**config.mk**
```make
export PLATFORM = ihp-sg13g2
export DESIGN_NAME = mem_access_unit
export DESIGN_NICKNAME = d
export VERILOG_FILES = /design/src/rtl/mem_access_unit.sv
export SDC_FILE = /design/constraint.sdc
export NUM_CORES = 1
export LEC_CHECK = 0
export BUFFER_PORTS_ARGS = -buffer_cell sg13g2_buf_2
export CAP_MARGIN = 10
export CORE_MARGIN = 24
export CORE_UTILIZATION = 52
export CTS_CLUSTER_DIAMETER = 150
export DETAILED_ROUTE_END_ITERATION = 10
export GPL_ROUTABILITY_DRIVEN = 1
export PLACE_DENSITY_LB_ADDON = 0.05
export SETUP_SLACK_MARGIN = 0.02
export SLEW_MARGIN = 20
export SYNTH_ARGS = -nofsm -noshare
export SYNTH_HDL_FRONTEND = slang
export SYNTH_SLANG_ARGS = --single-unit
```
**constraint.sdc**
```tcl
create_clock -name clk -period 1.8 [get_ports clk]
set_input_delay 0 -clock clk [delete_from_list [all_inputs] [get_ports clk]]
set_output_delay 0 -clock clk [all_outputs]
set_load 0.02 [all_outputs]
```
**src/rtl/mem_access_unit.sv**
```systemverilog
// Bus sequencer: splits 8/16-bit CPU requests into byte accesses on an
// 8-bit memory bus, holding each address for a fixed number of wait states.
module mem_access_unit #(
  parameter int WAIT_STATES = 1
) (
  input  logic        clk,
  input  logic        reset,
  input  logic        req_valid,
  output logic        req_ready,
  input  logic        req_write,
  input  logic        req_word,
  input  logic [15:0] req_address,
  input  logic [15:0] req_data,
  output logic        resp_valid,
  output logic [15:0] resp_data,
  output logic [15:0] bus_address,
  output logic [7:0]  bus_data_out,
  input  logic [7:0]  bus_data_in,
  output logic        bus_enable,
  output logic        bus_write_enable
);

  localparam int CW = (WAIT_STATES < 2) ? 1 : $clog2(WAIT_STATES + 1);
  localparam logic [CW-1:0] WAIT_INIT = CW'(WAIT_STATES);
  localparam logic [CW-1:0] WAIT_ONE  = CW'(1);

  typedef enum logic [1:0] {
    IDLE,
    BYTE0,
    BYTE1,
    DONE
  } state_t;

  state_t        state;
  logic [CW-1:0] wait_cnt;
  logic          lat_write;
  logic          lat_word;
  logic [15:0]   lat_addr;
  logic [7:0]    lat_hi;
  logic [7:0]    lo_byte;

  assign req_ready = (state == IDLE) & ~reset;

  always_ff @(posedge clk or posedge reset) begin
    if (reset) begin
      state            <= IDLE;
      wait_cnt         <= '0;
      lat_write        <= 1'b0;
      lat_word         <= 1'b0;
      lat_addr         <= '0;
      lat_hi           <= '0;
      lo_byte          <= '0;
      resp_valid       <= 1'b0;
      resp_data        <= '0;
      bus_address      <= '0;
      bus_data_out     <= '0;
      bus_enable       <= 1'b0;
      bus_write_enable <= 1'b0;
    end else begin
      unique case (state)
        IDLE: begin
          resp_valid <= 1'b0;
          if (req_valid) begin
            lat_write        <= req_write;
            lat_word         <= req_word;
            lat_addr         <= req_address;
            lat_hi           <= req_data[15:8];
            bus_address      <= req_address;
            bus_data_out     <= req_data[7:0];
            bus_enable       <= 1'b1;
            bus_write_enable <= 1'b0;
            wait_cnt         <= WAIT_INIT;
            state            <= BYTE0;
          end
        end
        BYTE0, BYTE1: begin
          if (wait_cnt != '0) begin
            wait_cnt <= wait_cnt - WAIT_ONE;
            // strobe lands in the final cycle of the byte access only
            bus_write_enable <= lat_write && (wait_cnt == WAIT_ONE);
          end else begin
            bus_write_enable <= 1'b0;
            if (state == BYTE0 && lat_word) begin
              lo_byte      <= bus_data_in;
              bus_address  <= lat_addr + 16'd1;
              bus_data_out <= lat_hi;
              wait_cnt     <= WAIT_INIT;
              state        <= BYTE1;
            end else begin
              bus_enable <= 1'b0;
              resp_valid <= 1'b1;
              if (!lat_write) begin
                if (state == BYTE1)
                  resp_data <= {bus_data_in, lo_byte};
                else
                  resp_data <= {8'h00, bus_data_in};
              end
              state <= DONE;
            end
          end
        end
        DONE: begin
          resp_valid <= 1'b0;
          state      <= IDLE;
        end
        default: state <= IDLE;
      endcase
    end
  end

endmodule

```
; ---- Word-level counts from Yosys, hierarchy flattened
; Cells that the tools add are included.
[op_classes]
addsub = 2
n_mul = 0
div_mod_pow = 0
n_lt_le_gt_ge = 0
eq_ne = 7
shift = 0
n_mux = 26
bitwise_logic = 5
reduce_logical = 14
[op_table]
columns = cell, count
row1 = $mux W16, 4
row2 = $pmux W16 S2, 1
row3 = $mux W8, 3
row4 = $add A16 B1 Y16 const B, 1
row5 = $pmux W8 S2, 1
row6 = $reduce_and A4 Y1, 3
row7 = $mux W1, 10
row8 = $ne A2 B2 Y1 const B, 4
row9 = $pmux W1 S2, 4
row10 = $reduce_and A2 Y1, 4
row11 = $pmux W2 S3, 1
row12 = $eq A2 B2 Y1 const B, 2
row13 = $mux W2, 2
row14 = $not A1 Y1, 4
row15 = $reduce_or A2 Y1, 2
row16 = $reduce_and A3 Y1, 1
row17 = $eq A2 B1 Y1 const B, 1
row18 = $logic_and A1 B1 Y1, 2
row19 = $logic_not A2 Y1, 1
row20 = $reduce_bool A2 Y1, 1
row21 = $and A1 B1 Y1, 1
row22 = $sub A1 B1 Y1 const B, 1
[totals]
ff_bits = 80
latch_bits = 0
mem_bits_rw = 0
mem_bits_ro = 0
input_bits = 45
output_inout_bits = 44
word_cells = 67
mem_count = 0

; ---- Logic depth before layout (Yosys ltp)
[depth]
depth_word = 5
ltp_mapped = 7

; ---- Worst setup path after synthesis
; Ideal clock, no wire load.
[synth_timing]
path_type = register to register
start = register state[0]
end = register resp_data[0]
setup_ns = 0.119
arrival_ns = 0.917
t_required_ns = 1.681
slack_ns = 0.764
path_stages_with_launch = 8
n_path_buf = 3
path_cell_list = dfrbpq_1 buf_16 nand2b_2 buf_8 o21ai_1 nand2_2 buf_8 mux2_1
[synth_between]
elab_chain_cells = 4
word_cells_on_any_way = 7
[synth_rtl]
columns = item, line
row1 = "start, declared", 34  ; state_t state;
row2 = "start signal, assigned", 46  ; state <= IDLE;
row3 = "start signal, assigned", 73  ; state <= BYTE0;
row4 = "start signal, assigned", 88  ; state <= BYTE1;
row5 = $eq A2 B1 Y1, "60, 83"
row6 = $logic_and A1 B1 Y1, 83  ; if (state == BYTE0 && lat_word) begin
row7 = $not A1 Y1 (no line), -
row8 = $reduce_and A4 Y1 (no line), -
row9 = "end signal, assigned", 94  ; resp_data <= {bus_data_in, lo_byte};
row10 = "end signal, assigned", 96  ; resp_data <= {8'h00, bus_data_in};
row11 = "end, declared", 15  ; output logic [15:0] resp_data,
; Several ways; a longest one is shown, not always the timed one.
; A chain may end at the register's enable or synchronous reset.

; ---- Worst setup path in the final report
[layout_timing]
start = register state[0]
end = register bus_address[2]
[layout_between]
elab_chain_cells = 4
word_cells_on_any_way = 11
[layout_rtl]
columns = item, line
row1 = $eq A2 B1 Y1 / $eq A2 B2 Y1 (equally long branches), "60, 83"
row2 = $reduce_or A2 Y1 / $logic_and A1 B1 Y1 (equally long branches), "60, 83"
row3 = $ne A2 B2 Y1 (no line) / $reduce_bool A2 Y1 (equally long branches), -
row4 = $reduce_and A4 Y1 (no line), -
row5 = "end signal, assigned", 68  ; bus_address <= req_address;
row6 = "end signal, assigned", 85  ; bus_address <= lat_addr + 16'd1;
row7 = "end, declared", 16  ; output logic [15:0] bus_address,
; Several ways; a longest one is shown, not always the timed one.

==> out/metrics.csv <==
stage;metric;value;unit
outcome;status;finished with violations;
outcome;failing checks;max-fanout violations;
drt;DR iter-0 viols;109;
synth;Post-Synthesis Cells;310;
power_and_ir_drop;Tot Pwr;0.007602;W
timing;fin. max-slew vios;0;
worst_hold_path;HP Class;in -> async;
power_and_ir_drop;Pleak;314.3;nW
placed_design;Port Buffer Count;88;
grt;total gr overflow;0;
final_layout;diodes inserted;0;
worst_setup_path;critical path class;reg -> reg;
synth;top cell type's share of synthesized area;56.99;%
power_and_ir_drop;Cell Pwr Density;866.7;mW/mm^2
final_layout;Final Cell Area;0.008771;sq mm
worst_setup_path;reg-to-reg slack, setup;0.36;ns
clock_tree;CTS Buffer Depth;2;
clock_tree;Clock Latency Late Sink;0.33;ns
run;MaxCap Viol Count;0;
worst_setup_path;RR Startpoint;state[0];
worst_setup_path;crit-path max FO;8;
clock_tree;Clock Pin Slew Worst Setup and Hold Paths;0.03;ns
worst_setup_path;data arrival time of the critical path;1.65;ns
drt;per-cell routed wire length;27.77;microns
timing;unrepaired setup endpoints after global routing;no;
synth;Synth area leaders;dfrbpq_1 (57%), mux2_1 (20%), o21ai_1 (3.2%);
final_layout;share of layout cells above drive strength 1;23.74;%
timing;Hold Vio Cnt, Final;0;
die;# Taps;0;
drt;total number of vias;2787;
grt;first-pass GRT wire length;20630;microns
drt;Residual DRC;0;
timing;# setup viols final;0;
die;Core Area;0.01258;sq mm
worst_setup_path;CP max-delay cell;a22oi_1;
die;row count;29;
drt;post-DR vias/cell;5.855;
placed_design;HPWL after detailed placement;10070;microns
placed_design;Cell Area, Placed;0.007677;sq mm
timing;Fmax;0.6951;GHz
timing;Tightest Pin Transition;0.4235;ns
worst_setup_path;WP buf/inv;2;
synth;area leader, netlist;dfrbpq_1;
grt;total track usage;6.915;%
drt;DR WL Metal4;219;microns
synth;register area share after synthesis;56.99;%
die;die height;163.0;microns
clock_tree;post-CTS sizing;0;
clock_tree;Sink Count;80;
clock_tree;TritonCTS buffer count;17;
clock_tree;root buffer cell;buf_4;
timing;Worst slew margin;83.11;%
worst_setup_path;Worst path max stage delay;0.33;ns
final_layout;Final nets;523;
power_and_ir_drop;Max VDD drop;10420;uV
synth;Synth Register Bits;80;
timing;max-fanout violation count;1;
worst_setup_path;critical path's top delay family;buffers and inverters;
worst_setup_path;R2R depth;5;
drt;wire length on Metal3;5945;microns
worst_setup_path;Reg2Reg Capture Point;bus_address[2];
grt;initial antenna violation count;0;
die;I/O pin total;89;
final_layout;FILL cells;535;
clock_tree;CTS tree;done;
drt;First-pass DRT Iterations;4;
drt;Detail Route Antenna Nets;0;
timing;Worst Skew;0.003554;ns
timing;Final min period;1.439;ns
final_layout;Final Util;69.74;%
synth;Synth Cell Area;0.006877;sq mm
drt;Routed WL;13220;microns
worst_setup_path;Setup crit start kind;register;
die;die area;0.02657;sq mm
worst_setup_path;Worst EP required;2.01;ns
worst_setup_path;most frequent CP cell;buf_1;
die;width of the die;163.0;microns
synth;synth warn;1;
worst_setup_path;CP endpoint kind;register;
placed_design;GP Congestion;0.5114;
timing;Setup Total Neg Slack;0;ns
die;Initial Util;54.68;%
timing;crit share post-route;79.93;%
clock_tree;H-tree levels;4;
drt;Metal2 wire length;7050;microns
grt;number of global-route vias before repair;3042;
synth;Synth Area per Inst;22.18;sq um
grt;pin count of the biggest net entering global routing;17;
synth;post-synth net total;355;
final_layout;synthesis-to-finish area growth;27.55;%
synth;Synth cell types;31;
worst_setup_path;worst path cell trace;buf_1, nor2b_1, a22oi_1, buf_1, mux2_1;
routing by layer:
layer,part of all wire (%),global-route usage [%]
Metal5,0.023,0
Metal4,1.7,0
Metal2,53,17.39
Metal3,45,10.97
area by class of cell:
cell class	instances	area, sq um	area share [%]
repair buffers	167	1769	20.17
flip-flops and latches	80	3919	44.68
inverters	7	38.10	0.4344
clock buffers	17	391.9	4.468
multi-input cells	205	2653	30.24
synth_stat cells:
cell type and instances:
dfrbpq_1 80, mux2_1 75, o21ai_1 24, nand2_1 18
and2_1 10, a22oi_1 9, nand3_1 9, nand4_1 9
nor2_1 9, inv_1 7, buf_2 6, xor2_1 6
nand2b_1 5, xnor2_1 5, a21oi_1 4, buf_1 4
buf_8 4, nor3_1 4, a221oi_1 3, buf_4 3
nor4_1 3, and4_1 2, nand2b_2 2, nand3b_1 2
a21o_1 1, and3_1 1, buf_16 1, nand2_2 1
nor2b_1 1, nor2b_2 1, or4_1 1
layout by cell type, fill, tap and decap left out:
cell type       n
inv_1           7
buf_4           1
nor2b_1         1
nor2_1          9
xnor2_1         5
or4_1           1
buf_8          16
a22oi_1         9
nand3_1         9
nor3_1          4
mux2_1         75
buf_1          32
and4_1          2
and3_1          1
buf_2          92
a21o_1          1
a21oi_1         4
a221oi_1        3
nor4_1          3
nand2b_2        2
nor2b_2         1
dlygate4sd3_1  43
nand2b_1        5
and2_1         10
xor2_1          6
o21ai_1        24
dfrbpq_1       80
nand2_1        18
nand3b_1        2
nand2_2         1
nand4_1         9
through the flow:
stage,cells,hold slack (ns),worst slack [ns]
2_1_floorplan,310,0.05562,0.2042
3_3_place_gp,416,0.1709,0.4435
3_5_place_dp,416,0.1730,0.3907
4_1_cts,476,0.01287,0.3764
5_1_grt,476,0.02034,0.2756
6_report,476,0.01457,0.3613
worst max path at each step:
stage / cells after the start / slack [ns] / endpoint / from
after floorplan: 1 / 0.20 / bus_address[0] / reset
after global placement: 5 / 0.44 / bus_address[3] / state[0]
after detailed placement: 5 / 0.39 / bus_address[2] / state[0]
after CTS: 7 / 0.38 / bus_address[4] / state[0]
after global routing: 7 / 0.28 / bus_address[4] / state[0]
final: 5 / 0.36 / bus_address[2] / state[0]
power breakdown:
group          switching [W]  internal, W  total, W
sequential          0.000378      0.00361   0.00399
combinational        0.00119      0.00132   0.00251
clock               0.000434     0.000669   0.00110
state kept, by name, indices dropped and copies added, names as in the netlist, 2 cells and up:
signal and count:
resp_data 16, lat_addr 16, lo_byte 8, lat_hi 8
state 2, bus_data_out 8, bus_address 16
repair_timing:
action / 4_1_cts / 5_1_grt
endpoints found under the setup margin: 0 / 0
hold endpoints to repair: 78 / 0
setup buffers: 0 / 0
hold buffers: 43 / 0
kinds of logic after synthesis:
| logic type | synth area share (%) |
|---|---|
| flip-flops | 56.99 |
| buffers and inverters | 4.433 |
| multiplexers | 19.79 |
| AO/OA/AOI/OAI | 5.932 |
| XOR/XNOR | 2.322 |
| AND/OR/NAND/NOR | 10.53 |
Power figures use the tool's default switching activity.
